`src/rtl/qr_pkg.sv`:
```
// qr_pkg: shared frame geometry, sample field slices and streamer state encoding.
package qr_pkg;
    localparam int WORDS_PER_ROW   = 5;
    localparam int ROWS            = 4;
    localparam int WORDS_PER_GROUP = 20;
    localparam int WORDS_PER_FRAME = 200;
    localparam int IMAG_HI = 47;
    localparam int IMAG_LO = 24;
    localparam int REAL_HI = 23;
    localparam int REAL_LO = 0;
    typedef enum logic [1:0] {S_IDLE, S_FETCH, S_SEND, S_WAIT} state_t;
endpackage

```
`src/rtl/qr_addr_gen.sv`:
```
// qr_addr_gen: walks a stored column-major frame in row-major order (H row then y)
// and keeps the frame base as a running sum so no multiplier is needed.
module qr_addr_gen
    import qr_pkg::*;
#(
    parameter int ADDR_W = 16,
    parameter int GROUPS = 10
) (
    input  logic              i_clk,
    input  logic              i_rst_n,
    input  logic              clr,
    input  logic              step,
    input  logic              next_frame,
    output logic [ADDR_W-1:0] addr,
    output logic              last
);
    localparam int GW = (GROUPS > 1) ? $clog2(GROUPS) : 1;
    localparam logic [ADDR_W-1:0] FRAME_STEP = ADDR_W'(GROUPS * WORDS_PER_GROUP);
    logic [GW-1:0]     g;
    logic [1:0]        row;
    logic [2:0]        col;
    logic [ADDR_W-1:0] base;
    logic [4:0]        word;
    logic              row_end;
    // col 4 is the y entry stored after the 16 H words of the group
    always_comb begin
        row_end = col == 3'(WORDS_PER_ROW - 1);
        word    = row_end ? {3'b100, row} : {1'b0, col[1:0], row};
        addr    = base + ADDR_W'(g) * ADDR_W'(WORDS_PER_GROUP) + ADDR_W'(word);
        last    = row_end && row == 2'(ROWS - 1) && g == GW'(GROUPS - 1);
    end
    always_ff @(posedge i_clk or negedge i_rst_n) begin
        if (!i_rst_n) begin
            g    <= '0;
            row  <= '0;
            col  <= '0;
            base <= '0;
        end else if (clr) begin
            g    <= '0;
            row  <= '0;
            col  <= '0;
            base <= '0;
        end else begin
            if (step) begin
                col <= row_end ? 3'd0 : col + 3'd1;
                if (row_end) begin
                    row <= row + 2'd1;
                    if (row == 2'(ROWS - 1))
                        g <= last ? '0 : g + GW'(1);
                end
            end
            if (next_frame)
                base <= base + FRAME_STEP;
        end
    end
endmodule

```
`src/rtl/qr_frame_streamer.sv`:
```
// qr_frame_streamer: replays stored channel frames as the QR engine's trig/data burst
// and supervises the per-frame result handshake.
module qr_frame_streamer
    import qr_pkg::*;
#(
    parameter int DATA_W  = 48,
    parameter int ADDR_W  = 16,
    parameter int GROUPS  = WORDS_PER_FRAME / WORDS_PER_GROUP,
    parameter int TIMEOUT = 4095
) (
    input  logic              i_clk,
    input  logic              i_rst_n,
    input  logic              i_start,
    input  logic [7:0]        i_num_frames,
    output logic              o_mem_cen,
    output logic [ADDR_W-1:0] o_mem_addr,
    input  logic [DATA_W-1:0] i_mem_q,
    output logic              o_trig,
    output logic [DATA_W-1:0] o_data,
    input  logic              i_rd_vld,
    input  logic              i_last_data,
    output logic              o_busy,
    output logic              o_done,
    output logic              o_err_timeout,
    output logic              o_err_count,
    output logic [7:0]        o_frame_idx
);
    localparam int TW = $clog2(TIMEOUT + 1);
    state_t          state, state_nx;
    logic [7:0]      n_frames;
    logic            rd_v;
    logic [3:0]      vcnt;
    logic [TW-1:0]   tcnt;
    logic            last_word, last_ok, more, timeout_hit;
    logic            run_start, in_idle, in_wait, streaming, next_frame;

    qr_addr_gen #(.ADDR_W(ADDR_W), .GROUPS(GROUPS)) u_addr (
        .i_clk      (i_clk),
        .i_rst_n    (i_rst_n),
        .clr        (run_start),
        .step       (state == S_FETCH),
        .next_frame (next_frame),
        .addr       (o_mem_addr),
        .last       (last_word)
    );

    always_ff @(posedge i_clk or negedge i_rst_n) begin
        if (!i_rst_n)
            state <= S_IDLE;
        else
            state <= state_nx;
    end

    // SEND only drains the two-stage read pipeline
    always_comb begin
        state_nx = state;
        case (state)
            S_IDLE:  if (i_start && i_num_frames != 8'd0) state_nx = S_FETCH;
            S_FETCH: if (last_word) state_nx = S_SEND;
            S_SEND:  if (!rd_v) state_nx = S_WAIT;
            S_WAIT:  if (i_last_data) state_nx = more ? S_FETCH : S_IDLE;
                     else if (timeout_hit) state_nx = S_IDLE;
            default: state_nx = S_IDLE;
        endcase
    end

    always_comb begin
        in_idle     = state == S_IDLE;
        in_wait     = state == S_WAIT;
        streaming   = state == S_FETCH || state == S_SEND;
        o_mem_cen   = state != S_FETCH;
        o_busy      = !in_idle;
        run_start   = in_idle && i_start && i_num_frames != 8'd0;
        more        = o_frame_idx != n_frames - 8'd1;
        timeout_hit = tcnt == TW'(TIMEOUT - 1);
        last_ok     = (vcnt == 4'd10 && !i_rd_vld) || (vcnt == 4'd9 && i_rd_vld);
        next_frame  = in_wait && i_last_data && more;
    end

    always_ff @(posedge i_clk or negedge i_rst_n) begin
        if (!i_rst_n) begin
            rd_v   <= 1'b0;
            o_trig <= 1'b0;
            o_data <= '0;
        end else begin
            rd_v   <= !o_mem_cen;
            o_trig <= rd_v;
            o_data <= rd_v ? i_mem_q : '0;
        end
    end

    always_ff @(posedge i_clk or negedge i_rst_n) begin
        if (!i_rst_n) begin
            n_frames      <= '0;
            o_frame_idx   <= '0;
            o_done        <= 1'b0;
            o_err_timeout <= 1'b0;
            o_err_count   <= 1'b0;
            vcnt          <= '0;
            tcnt          <= '0;
        end else begin
            o_done <= (in_idle && i_start && i_num_frames == 8'd0) ||
                      (in_wait && (i_last_data ? !more : timeout_hit));
            if (run_start) begin
                n_frames      <= i_num_frames;
                o_frame_idx   <= '0;
                o_err_timeout <= 1'b0;
                o_err_count   <= 1'b0;
            end
            if ((streaming && (i_rd_vld || i_last_data)) || (in_wait && i_last_data && !last_ok))
                o_err_count <= 1'b1;
            if (in_wait && !i_last_data && timeout_hit)
                o_err_timeout <= 1'b1;
            if (next_frame)
                o_frame_idx <= o_frame_idx + 8'd1;
            vcnt <= in_wait ? vcnt + {3'b0, i_rd_vld && vcnt != 4'hf} : 4'd0;
            tcnt <= in_wait ? tcnt + TW'(1) : '0;
        end
    end
endmodule

```
`config.mk`:
```
export PLATFORM = asap7
export DESIGN_NAME = qr_frame_streamer
export DESIGN_NICKNAME = d
export VERILOG_FILES = /design/src/rtl/qr_pkg.sv /design/src/rtl/qr_addr_gen.sv /design/src/rtl/qr_frame_streamer.sv
export SDC_FILE = /design/constraint.sdc
export NUM_CORES = 1
export LEC_CHECK = 0
export BUFFER_PORTS_ARGS = -buffer_cell BUFx2_ASAP7_75t_R
export CAP_MARGIN = 10
export CORE_UTILIZATION = 48
export CORNER = TC
export CTS_CLUSTER_SIZE = 24
export DETAILED_ROUTE_END_ITERATION = 12
export PLACE_DENSITY = 0.82
export SLEW_MARGIN = 5
export SYNTH_ARGS = -nofsm -noshare
export SYNTH_HDL_FRONTEND = slang
export SYNTH_SLANG_ARGS = --single-unit
```
`constraint.sdc`:
```
# times in ps, capacitances in fF
create_clock -name i_clk -period 484 [get_ports i_clk]
set_input_delay 48.4 -clock i_clk [delete_from_list [all_inputs] [get_ports i_clk]]
set_output_delay 48.4 -clock i_clk [all_outputs]
set_load 0.5 [all_outputs]
```
==> flow_summary.json, run 1 <==
{
  "outcome": "finished, violations left",
  "violations": "setup timing",
  "r2r_end": "u_addr.base[11]",
  "p_int_mw": 0.480,
  "r2r_cells": 8,
  "hold_start": "i_last_data",
  "setup_viol": 9,
  "cts.path.max_buffers": 2,
  "syn_area_sq_um": 86.2,
  "post-route-util": 0.619,
  "gr-total-overflow": 0,
  "synth.area.top_cells": "DFFASRHQNx1 (48%), AND2x2 (7.5%), INVx1 (4.9%)",
  "cp-end-kind": "output port",
  "clkLatencyLatePin_ps": 70,
  "clkSlewWorstSetupHoldPaths_ps": 32,
  "crit_chain": "BUFx3 > AND3x2 > FAx1 > BUFx3 > MAJx2 > MAJx2 > OR2x2 > AO221x2 > AOI211x1 > XNOR2x1 > BUFx2",
  "holdPathStages": 3,
  "slowest_delay_ps": 68,
  "worst_clock_skew_ps": 6.55,
  "seq_power_share": 0.384,
  "critPathLaunchType": "register",
  "fin_crit_sh": 1.09,
  "ctsRootBufferMaster": "BUFx4",
  "p_switching_mw": 0.274,
  "r2r_setup_slack_ps": 103,
  "start_util": 0.488,
  "drv_cap": 0,
  "worst-path-max-fanout": 7,
  "dp_slack_ps": 12.2,
  "cpMaxStageDelayCell": "DFFASRHQNx1",
  "detail_route.iter0.violations": 128,
  "finalHoldViolCount": 0,
  "drv_slew": 0,
  "drive_above_1_share": 0.429,
  "avgRoutedWirePerCell_um": 1.60,
  "synth-warning-count": 1,
  "crit_type": "register to output port",
  "gp_congestion": 0.571,
  "ant_nets": 0,
  "synth.distinct_cells": 43,
  "crit_family": "adder cells",
  "peakVddDrop_mv": 2.47,
  "pwr-share-comb": 0.426,
  "ys_seq_area_frac": 0.479,
  "cts_max_level": 3,
  "layout.nets": 960,
  "grt_pass1_vias": 5784,
  "finalWirelength_um": 1600,
  "hold_end": "o_err_timeout",
  "first_pass_iters": 4,
  "fmax_mhz": 1900,
  "numPortBuffers": 138,
  "drc": 0,
  "vias": 6002,
  "fp.coreArea_sq_um": 176,
  "rsz0062_at_grt": "true",
  "diodes": 0,
  "relSlewSlack": 0.358,
  "dp_hpwl_um": 1200,
  "p_clk_frac": 0.190,
  "synth_ff_type": "DFFASRHQNx1",
  "synth_commonest_cells": "DFFASRHQNx1 (109), INVx1 (97), AND2x2 (74)",
  "required_ps": 436,
  "syn_avg_cell_area_sq_um": 0.146,
  "synth.most_common_cell": "DFFASRHQNx1",
  "grt_first_pass_wirelength_um": 2670,
  "worst_ep_arrival_time_ps": 478,
  "die_x_um": 15.4,
  "power.density_nw_per_um2": 6910,
  "ys_async_sr_fraction": 1.00,
  "row_count": 49,
  "switching_share": 0.364,
  "io_pins": 139,
  "period_needed_ps": 526,
  "syn-instance-count": 589,
  "reg2reg_from": "n_frames[2]",
  "synth-seq-cells": 109,
  "via_per_inst": 6.00,
  "hold_class": "input pin to register",
  "cts_buffers": 9,
  "max_slew.worst_pin.slew_ps": 205,
  "setup_ws_ps": -42.0,
  "synth_top_area_share": 0.479,
  "leakage_nw": 81.4,
  "synthToLayoutAreaGrowth_pct": 26.7,
  "globalRouteTotalUtil": 0.0839,
  "path_buf_inv": 3,
  "synth_top_area_cell": "DFFASRHQNx1",
  "cts_tree": "done",
  "die_y_um": 15.4,
  "total_power_mw": 0.754,
  "clock-sinks": 109,
  "dieArea_sq_um": 237,
  "grt_max_degree": 61
}
-- final cells by class --
cell class | instances | area, sq um
clock buffer | 9 | 0.919
clock inverter | 7 | 0.977
sequential | 109 | 41.3
inverter | 102 | 4.59
timing repair buffer | 216 | 16.2
fill | 890 | 67.3
multi-input combinational | 350 | 37.6
tap | 98 | 2.86
tie | 109 | 4.77
-- placed cells by master, fill, tap and decap left out, types with 3 or more instances in the layout --
master,count
AND3x2,3
XNOR2x2,16
OR5x1,3
INVx1,94
OA211x2,7
INVx6,3
OR4x1,6
AOI211x1,6
AND2x2,74
INVx2,7
AO221x1,3
AND4x1,6
XOR2x2,13
NOR2x1,19
AND5x1,5
AOI21x1,7
TIEHIx1,109
OR3x1,30
BUFx3,30
BUFx2,186
OAI21x1,10
OR2x2,9
NAND2x1,17
AO21x1,33
OA21x2,17
NOR3x1,3
BUFx4,9
XNOR2x1,16
MAJx2,3
DFFASRHQNx1,109
AND3x1,29
-- worst max-delay path by stage --
| stage | startpoint | to | slack (ps) | cells past startpoint |
|---|---|---|---|---|
| after global routing | u_addr.col[1] | o_mem_addr[15] | -60 | 11 |
| after CTS | u_addr.col[1] | o_mem_addr[10] | -39 | 11 |
| after detailed placement | u_addr.col[2] | o_mem_addr[10] | 12 | 10 |
| final | u_addr.col[1] | o_mem_addr[15] | -42 | 11 |
| after global placement | u_addr.col[2] | o_mem_addr[10] | 17 | 10 |
| after floorplan | u_addr.g[2] | o_mem_addr[10] | 30 | 10 |
-- worst min-delay path, stage by stage --
cell     delay, ps
BUFx2           19
OR3x1           20
OAI21x1          9
-- sequential cells by signal (all words and copies together), names as in the netlist --
signal,cells
o_data,48
u_addr.base,13
tcnt,12
n_frames,8
o_frame_idx,8
u_addr.g,4
vcnt,4
u_addr.col,3
state,2
u_addr.row,2
o_done,1
o_err_count,1
o_err_timeout,1
o_trig,1
rd_v,1
-- metal layers --
metal  vias up  routed length [um]  global-route usage  share of wire
M7           -                   0                   0              0
M6           0                   0                   0              0
M5           2                  86              0.0319          0.054
M4          98                 126              0.0223          0.079
M3         324                 824               0.175           0.51
M2        3222                 564               0.181           0.35
M1        2356                   -                   -              -
-- what timing repair did --
item / in CTS / in global routing
endpoints found under the hold margin: 52 / 2
hold buffers: 52 / 1
pin swaps: 4 / 3
setup buffers: 8 / 1
endpoints found under the setup margin: 9 / 9
resized for setup: 7 / 2
-- power groups by stage --
stage	registers, mW	clock network, mW	logic [mW]
final	0.290	0.143	0.321
after global routing	0.293	0.153	0.337
after CTS	0.289	0.145	0.321
after detailed placement	0.296	0	0.302
after global placement	0.295	0	0.300
after floorplan	0.290	0	0.237
-- per-stage QoR --
step	instance area (sq um)	hold slack (ps)	TNS (ps)	cells
global route	109	3.08	-445	1000
floorplan	90.9	27.2	0	697
finish	109	9.25	-284	1000
detailed placement	103	60.6	0	922
global placement	103	58.2	0	922
CTS	109	4.12	-274	998
-- cell families (layout without fill, tap and decap cells) --
logic type               count (synthesis)  after routing  share of synthesized area
AO/OA/AOI/OAI                           90             90                      0.114
XOR/XNOR                                46             46                     0.0885
adder cells (fa/ha/maj)                  5              5                    0.00930
buffers and inverters                  129            334                     0.0844
flip-flops                             109            109                      0.479
other                                    1            109                   0.000508
AND/OR/NAND/NOR                        209            209                      0.224
No activity file was read; power rests on OpenSTA's default activity.
==> run 2, diff against run 1 <==
--- a/config.mk
+++ b/config.mk
@@ -5,13 +5,13 @@
 export SDC_FILE = /design/constraint.sdc
 export NUM_CORES = 1
 export LEC_CHECK = 0
-export BUFFER_PORTS_ARGS = -buffer_cell BUFx2_ASAP7_75t_R
 export CAP_MARGIN = 10
 export CORE_UTILIZATION = 48
 export CORNER = TC
 export CTS_CLUSTER_SIZE = 24
 export DETAILED_ROUTE_END_ITERATION = 12
-export PLACE_DENSITY = 0.82
+export DONT_BUFFER_PORTS = 1
+export PLACE_DENSITY = 0.75
 export SLEW_MARGIN = 5
 export SYNTH_ARGS = -nofsm -noshare
 export SYNTH_HDL_FRONTEND = slang
==> flow_summary.json, run 2 (synthesis results as in run 1) <==
{
  "post-route-util": 0.592,
  "synthToLayoutAreaGrowth_pct": 21.2,
  "reg2reg_from": "n_frames[2]",
  "cts.path.max_buffers": 2,
  "fin_setup_tns_ps": -113,
  "die_y_um": 15.4,
  "r2r_setup_slack_ps": 90,
  "leakage_nw": 74.7,
  "die_x_um": 15.4,
  "dp_slack_ps": 14.5,
  "hold_start": "i_mem_q[14]",
  "seq_power_share": 0.390,
  "p_switching_mw": 0.283,
  "cp-end-kind": "output port",
  "first_pass_iters": 4,
  "finalHoldViolCount": 0,
  "power.density_nw_per_um2": 7180,
  "drv_slew": 0,
  "globalRouteTotalUtil": 0.0878,
  "via_per_inst": 6.43,
  "pwr-share-comb": 0.402,
  "layout.nets": 882,
  "largest_reg_flops": 48,
  "start_util": 0.488,
  "outcome": "finished, violations left",
  "ctsRootBufferMaster": "BUFx4",
  "regMostFlops": "o_data",
  "peakVddDrop_mv": 1.81,
  "clock-sinks": 109,
  "diodes": 0,
  "violations": "setup timing",
  "clkSlewWorstSetupHoldPaths_ps": 37,
  "hold_end": "o_data[14]",
  "setup_viol": 7,
  "grt_first_pass_wirelength_um": 2740,
  "largestRegisters": "o_data: 48 flops, u_addr.base: 13 flops, tcnt: 12 flops",
  "grt_max_degree": 110,
  "finalWirelength_um": 1690,
  "final_common_cell": "BUFx2",
  "drc": 0,
  "worst_ep_arrival_time_ps": 452,
  "critPathLaunchType": "register",
  "avgRoutedWirePerCell_um": 1.84,
  "detail_route.iter0.violations": 200,
  "required_ps": 436,
  "ant_nets": 0,
  "clkLatencyLatePin_ps": 72,
  "io_pins": 139,
  "drive_above_1_share": 0.375,
  "dieArea_sq_um": 237,
  "place_inst": 778,
  "row_count": 49,
  "setup_ws_ps": -16.8,
  "drv_cap": 0,
  "worst-path-max-fanout": 7,
  "r2r_cells": 8,
  "worst_clock_skew_ps": 6.75,
  "p_int_mw": 0.467,
  "rsz0062_at_grt": "true",
  "cts_buffers": 9,
  "gp_congestion": 0.557,
  "fin_crit_sh": 1.03,
  "max_slew.worst_pin.slew_ps": 208,
  "fill_cells": 832,
  "vias": 5929,
  "grt_pass1_vias": 5657,
  "numPortBuffers": 0,
  "crit_type": "register to output port",
  "cts_tree": "done",
  "final_cell_mix": "BUFx2 (116), DFFASRHQNx1 (109), TIEHIx1 (109)",
  "stdcell_count": 922,
  "fin_area_sq_um": 104,
  "period_needed_ps": 501,
  "holdPathStages": 3,
  "relSlewSlack": 0.349,
  "r2r_end": "u_addr.base[11]",
  "dp_hpwl_um": 1200,
  "fp.coreArea_sq_um": 176,
  "hold_class": "input pin to register",
  "cts_max_level": 3,
  "postPlaceCellArea_sq_um": 91.9,
  "fmax_mhz": 2000,
  "p_clk_frac": 0.209,
  "gr-total-overflow": 0,
  "switching_share": 0.377
}
## run 2: worst max-delay path by stage
stage / startpoint / endpoint / cells past startpoint
after global routing: u_addr.col[1] / o_mem_addr[13] / 9
after detailed placement: u_addr.col[2] / o_mem_addr[10] / 9
after CTS: u_addr.base[3] / o_mem_addr[13] / 9
after global placement: u_addr.col[2] / o_mem_addr[10] / 9
after floorplan: u_addr.g[2] / o_mem_addr[10] / 10
final: u_addr.col[1] / o_mem_addr[13] / 9
## run 2: area by class of cell
class                           instances  area, sq um  area share
Sequential cell                       109         41.3       0.396
Multi-Input combinational cell        350         37.7       0.361
Timing Repair Buffer                  138         10.5       0.100
Tie cell                              109         4.77      0.0456
Inverter                              102         4.59      0.0440
Tap cell                               98         2.86      0.0274
Clock inverter                          7         1.87      0.0179
Clock buffer                            9        0.919     0.00879
## run 2: power groups by stage
stage | Clock [mW] | Sequential, mW | Combinational [mW]
2_1_floorplan | 0 | 0.290 | 0.237
3_3_place_gp | 0 | 0.298 | 0.242
3_5_place_dp | 0 | 0.299 | 0.246
4_1_cts | 0.158 | 0.292 | 0.299
5_1_grt | 0.166 | 0.295 | 0.317
6_report | 0.156 | 0.292 | 0.301
## run 2: critical path: stages (launching register included)
cell and delay [ps]:
DFFASRHQNx1 78, INVx2 18, FAx1 52, OR3x1 41, MAJx2 33, MAJx2 31
OR2x2 26, AO221x2 48, AOI211x1 24, XNOR2x1 28
## run 2: per-stage QoR
stage,hold slack (ps),power [mW]
2_1_floorplan,27.2,0.527
3_3_place_gp,29.2,0.539
3_5_place_dp,28.8,0.544
4_1_cts,3.84,0.749
5_1_grt,0.163,0.778
6_report,6.31,0.750
## run 2: metal layers
layer  vias to the layer above  GRT usage  wire (um)
M7                           -          0          0
M6                           0          0          0
M5                           0     0.0307         80
M4                          91     0.0303        176
M3                         400      0.185        878
M2                        3239      0.182        558
M1                        2199          -          -
## run 2: timing repair
| action | 4_1_cts | 5_1_grt |
|---|---|---|
| endpoints found under the setup margin | 9 | 8 |
| setup buffers | 7 | 4 |
| pin swaps | 6 | 4 |
| hold buffers | 114 | 3 |
| hold endpoints to repair | 171 | 3 |
==> run 3, diff against run 2 <==
--- a/config.mk
+++ b/config.mk
@@ -11,7 +11,7 @@
 export CTS_CLUSTER_SIZE = 24
 export DETAILED_ROUTE_END_ITERATION = 12
 export DONT_BUFFER_PORTS = 1
-export PLACE_DENSITY = 0.75
+export PLACE_DENSITY = 0.7
 export SLEW_MARGIN = 5
 export SYNTH_ARGS = -nofsm -noshare
 export SYNTH_HDL_FRONTEND = slang
==> constraint.sdc (replaced) <==
# times in ps, capacitances in fF
create_clock -name i_clk -period 521 [get_ports i_clk]
set_input_delay 52.1 -clock i_clk [delete_from_list [all_inputs] [get_ports i_clk]]
set_output_delay 52.1 -clock i_clk [all_outputs]
set_load 0.5 [all_outputs]
==> flow_summary.json, run 3 (synthesis results as in run 1) <==
{
  "final_cell_mix": "BUFx2 (114), DFFASRHQNx1 (109), TIEHIx1 (109)",
  "regMostFlops": "o_data",
  "ctsRootBufferMaster": "BUFx4",
  "worst_clock_skew_ps": 6.03,
  "drc": 0,
  "row_count": 49,
  "drv_cap": 0,
  "outcome": "finished, final reports clean",
  "required_ps": 469,
  "avgRoutedWirePerCell_um": 1.81,
  "fin_setup_tns_ps": 0,
  "finalWirelength_um": 1650,
  "diodes": 0,
  "largestRegisters": "o_data: 48 flops, u_addr.base: 13 flops, tcnt: 12 flops",
  "drv_slew": 0,
  "die_y_um": 15.4,
  "period_needed_ps": 520,
  "gr-total-overflow": 0,
  "clock-sinks": 109,
  "cts.path.max_buffers": 2,
  "synthToLayoutAreaGrowth_pct": 19.6,
  "grt_max_degree": 110,
  "first_pass_iters": 4,
  "fin_crit_sh": 0.997,
  "power.density_nw_per_um2": 6680,
  "numPortBuffers": 0,
  "critPathLaunchType": "register",
  "layout.nets": 873,
  "detail_route.iter0.violations": 142,
  "fp.coreArea_sq_um": 176,
  "r2r_cells": 8,
  "hold_class": "input pin to asynchronous set/reset pin",
  "finalHoldViolCount": 0,
  "cts_buffers": 9,
  "final_common_cell": "BUFx2",
  "cts_max_level": 3,
  "globalRouteTotalUtil": 0.0858,
  "leakage_nw": 73.0,
  "crit_type": "register to output port",
  "clkLatencyLatePin_ps": 69,
  "post-route-util": 0.584,
  "ant_nets": 0,
  "cpMaxStageDelayCell": "DFFASRHQNx1",
  "relSlewSlack": 0.307,
  "worst_ep_arrival_time_ps": 467,
  "r2r_setup_slack_ps": 129,
  "setup_viol": 0,
  "drive_above_1_share": 0.367,
  "dp_hpwl_um": 1160,
  "start_util": 0.488,
  "grt_first_pass_wirelength_um": 2710,
  "reg2reg_from": "n_frames[2]",
  "r2r_end": "u_addr.base[11]",
  "largest_reg_flops": 48,
  "die_x_um": 15.4,
  "rsz0062_at_grt": "true",
  "gp_congestion": 0.555,
  "fmax_mhz": 1920,
  "crit_path_frequent_cell": "MAJx2",
  "dieArea_sq_um": 237,
  "slowest_delay_ps": 82,
  "max_slew.worst_pin.slew_ps": 222,
  "crit_chain": "INVx2 > FAx1 > OR3x1 > MAJx2 > MAJx2 > OR2x2 > AO221x2 > AOI211x1 > XNOR2x1",
  "io_pins": 139,
  "via_per_inst": 6.34,
  "vias": 5787,
  "grt_pass1_vias": 5579,
  "cts_tree": "done",
  "clkSlewWorstSetupHoldPaths_ps": 33,
  "worst-path-max-fanout": 7,
  "cp-end-kind": "output port",
  "peakVddDrop_mv": 1.70
}
## run 3: per-layer routing
| metal | share of wire | wire length [um] | track usage |
|---|---|---|---|
| M5 | 0.056 | 93 | 0.0341 |
| M4 | 0.11 | 175 | 0.0276 |
| M2 | 0.34 | 554 | 0.182 |
| M6 | 0 | 0 | 0 |
| M3 | 0.50 | 828 | 0.177 |
| M7 | 0 | 0 | 0 |
## run 3: metrics by stage
stage / power (mW) / hold WS, ps / area (sq um) / cells / setup WS [ps]
floorplan: 0.489 / 30.9 / 90.9 / 697 / 63.6
global route: 0.716 / 7.23 / 103 / 913 / -19.0
finish: 0.688 / 5.47 / 103 / 913 / 1.44
global placement: 0.497 / 32.7 / 91.6 / 775 / 49.1
detailed placement: 0.501 / 32.6 / 91.6 / 775 / 36.7
CTS: 0.684 / 0.0949 / 103 / 909 / -1.35
## run 3: how the worst max path moves through the flow
stage | start | end | slack [ps]
after CTS | u_addr.col[1] | o_mem_addr[13] | -1
after global routing | u_addr.col[2] | o_mem_addr[13] | -19
after global placement | u_addr.col[1] | o_mem_addr[10] | 49
final | u_addr.col[1] | o_mem_addr[13] | 1
after floorplan | u_addr.g[2] | o_mem_addr[10] | 64
after detailed placement | u_addr.col[1] | o_mem_addr[13] | 37
## run 3: worst max-delay path: cells and delay by family (launching register included)
family                     cells  cell delay, ps
buffers and inverters          1              21
adders and majority gates      3             119
DFF                            1              82
AOI/OAI and AO/OA              2              74
xor gates and xnor gates       1              28
and+or+nand+nor                2              71
## run 3: report_power, final
part | internal, mW | leakage [nW] | switching, mW
registers | 0.240 | 17.9 | 0.0319
logic | 0.148 | 52.8 | 0.127
clock network | 0.0488 | 2.37 | 0.0923
## run 3: timing repair
item | in CTS | in global routing
hold buffers | 114 | 1
endpoints found under the hold margin | 170 | 1
gates cloned | 0 | 0
pin swaps | 4 | 3
setup buffers | 4 | 3
setup endpoints to repair | 8 | 7
## run 3: layout make-up
class	instances	area, sq um
flip-flops and latches	109	41.3
multi-input cells	350	37.6
clock inverters	6	1.12
tie cells	109	4.77
well taps	98	2.86
inverters	102	4.58
fillers	869	73.4
repair buffers	129	9.71
clock buffers	10	1.12
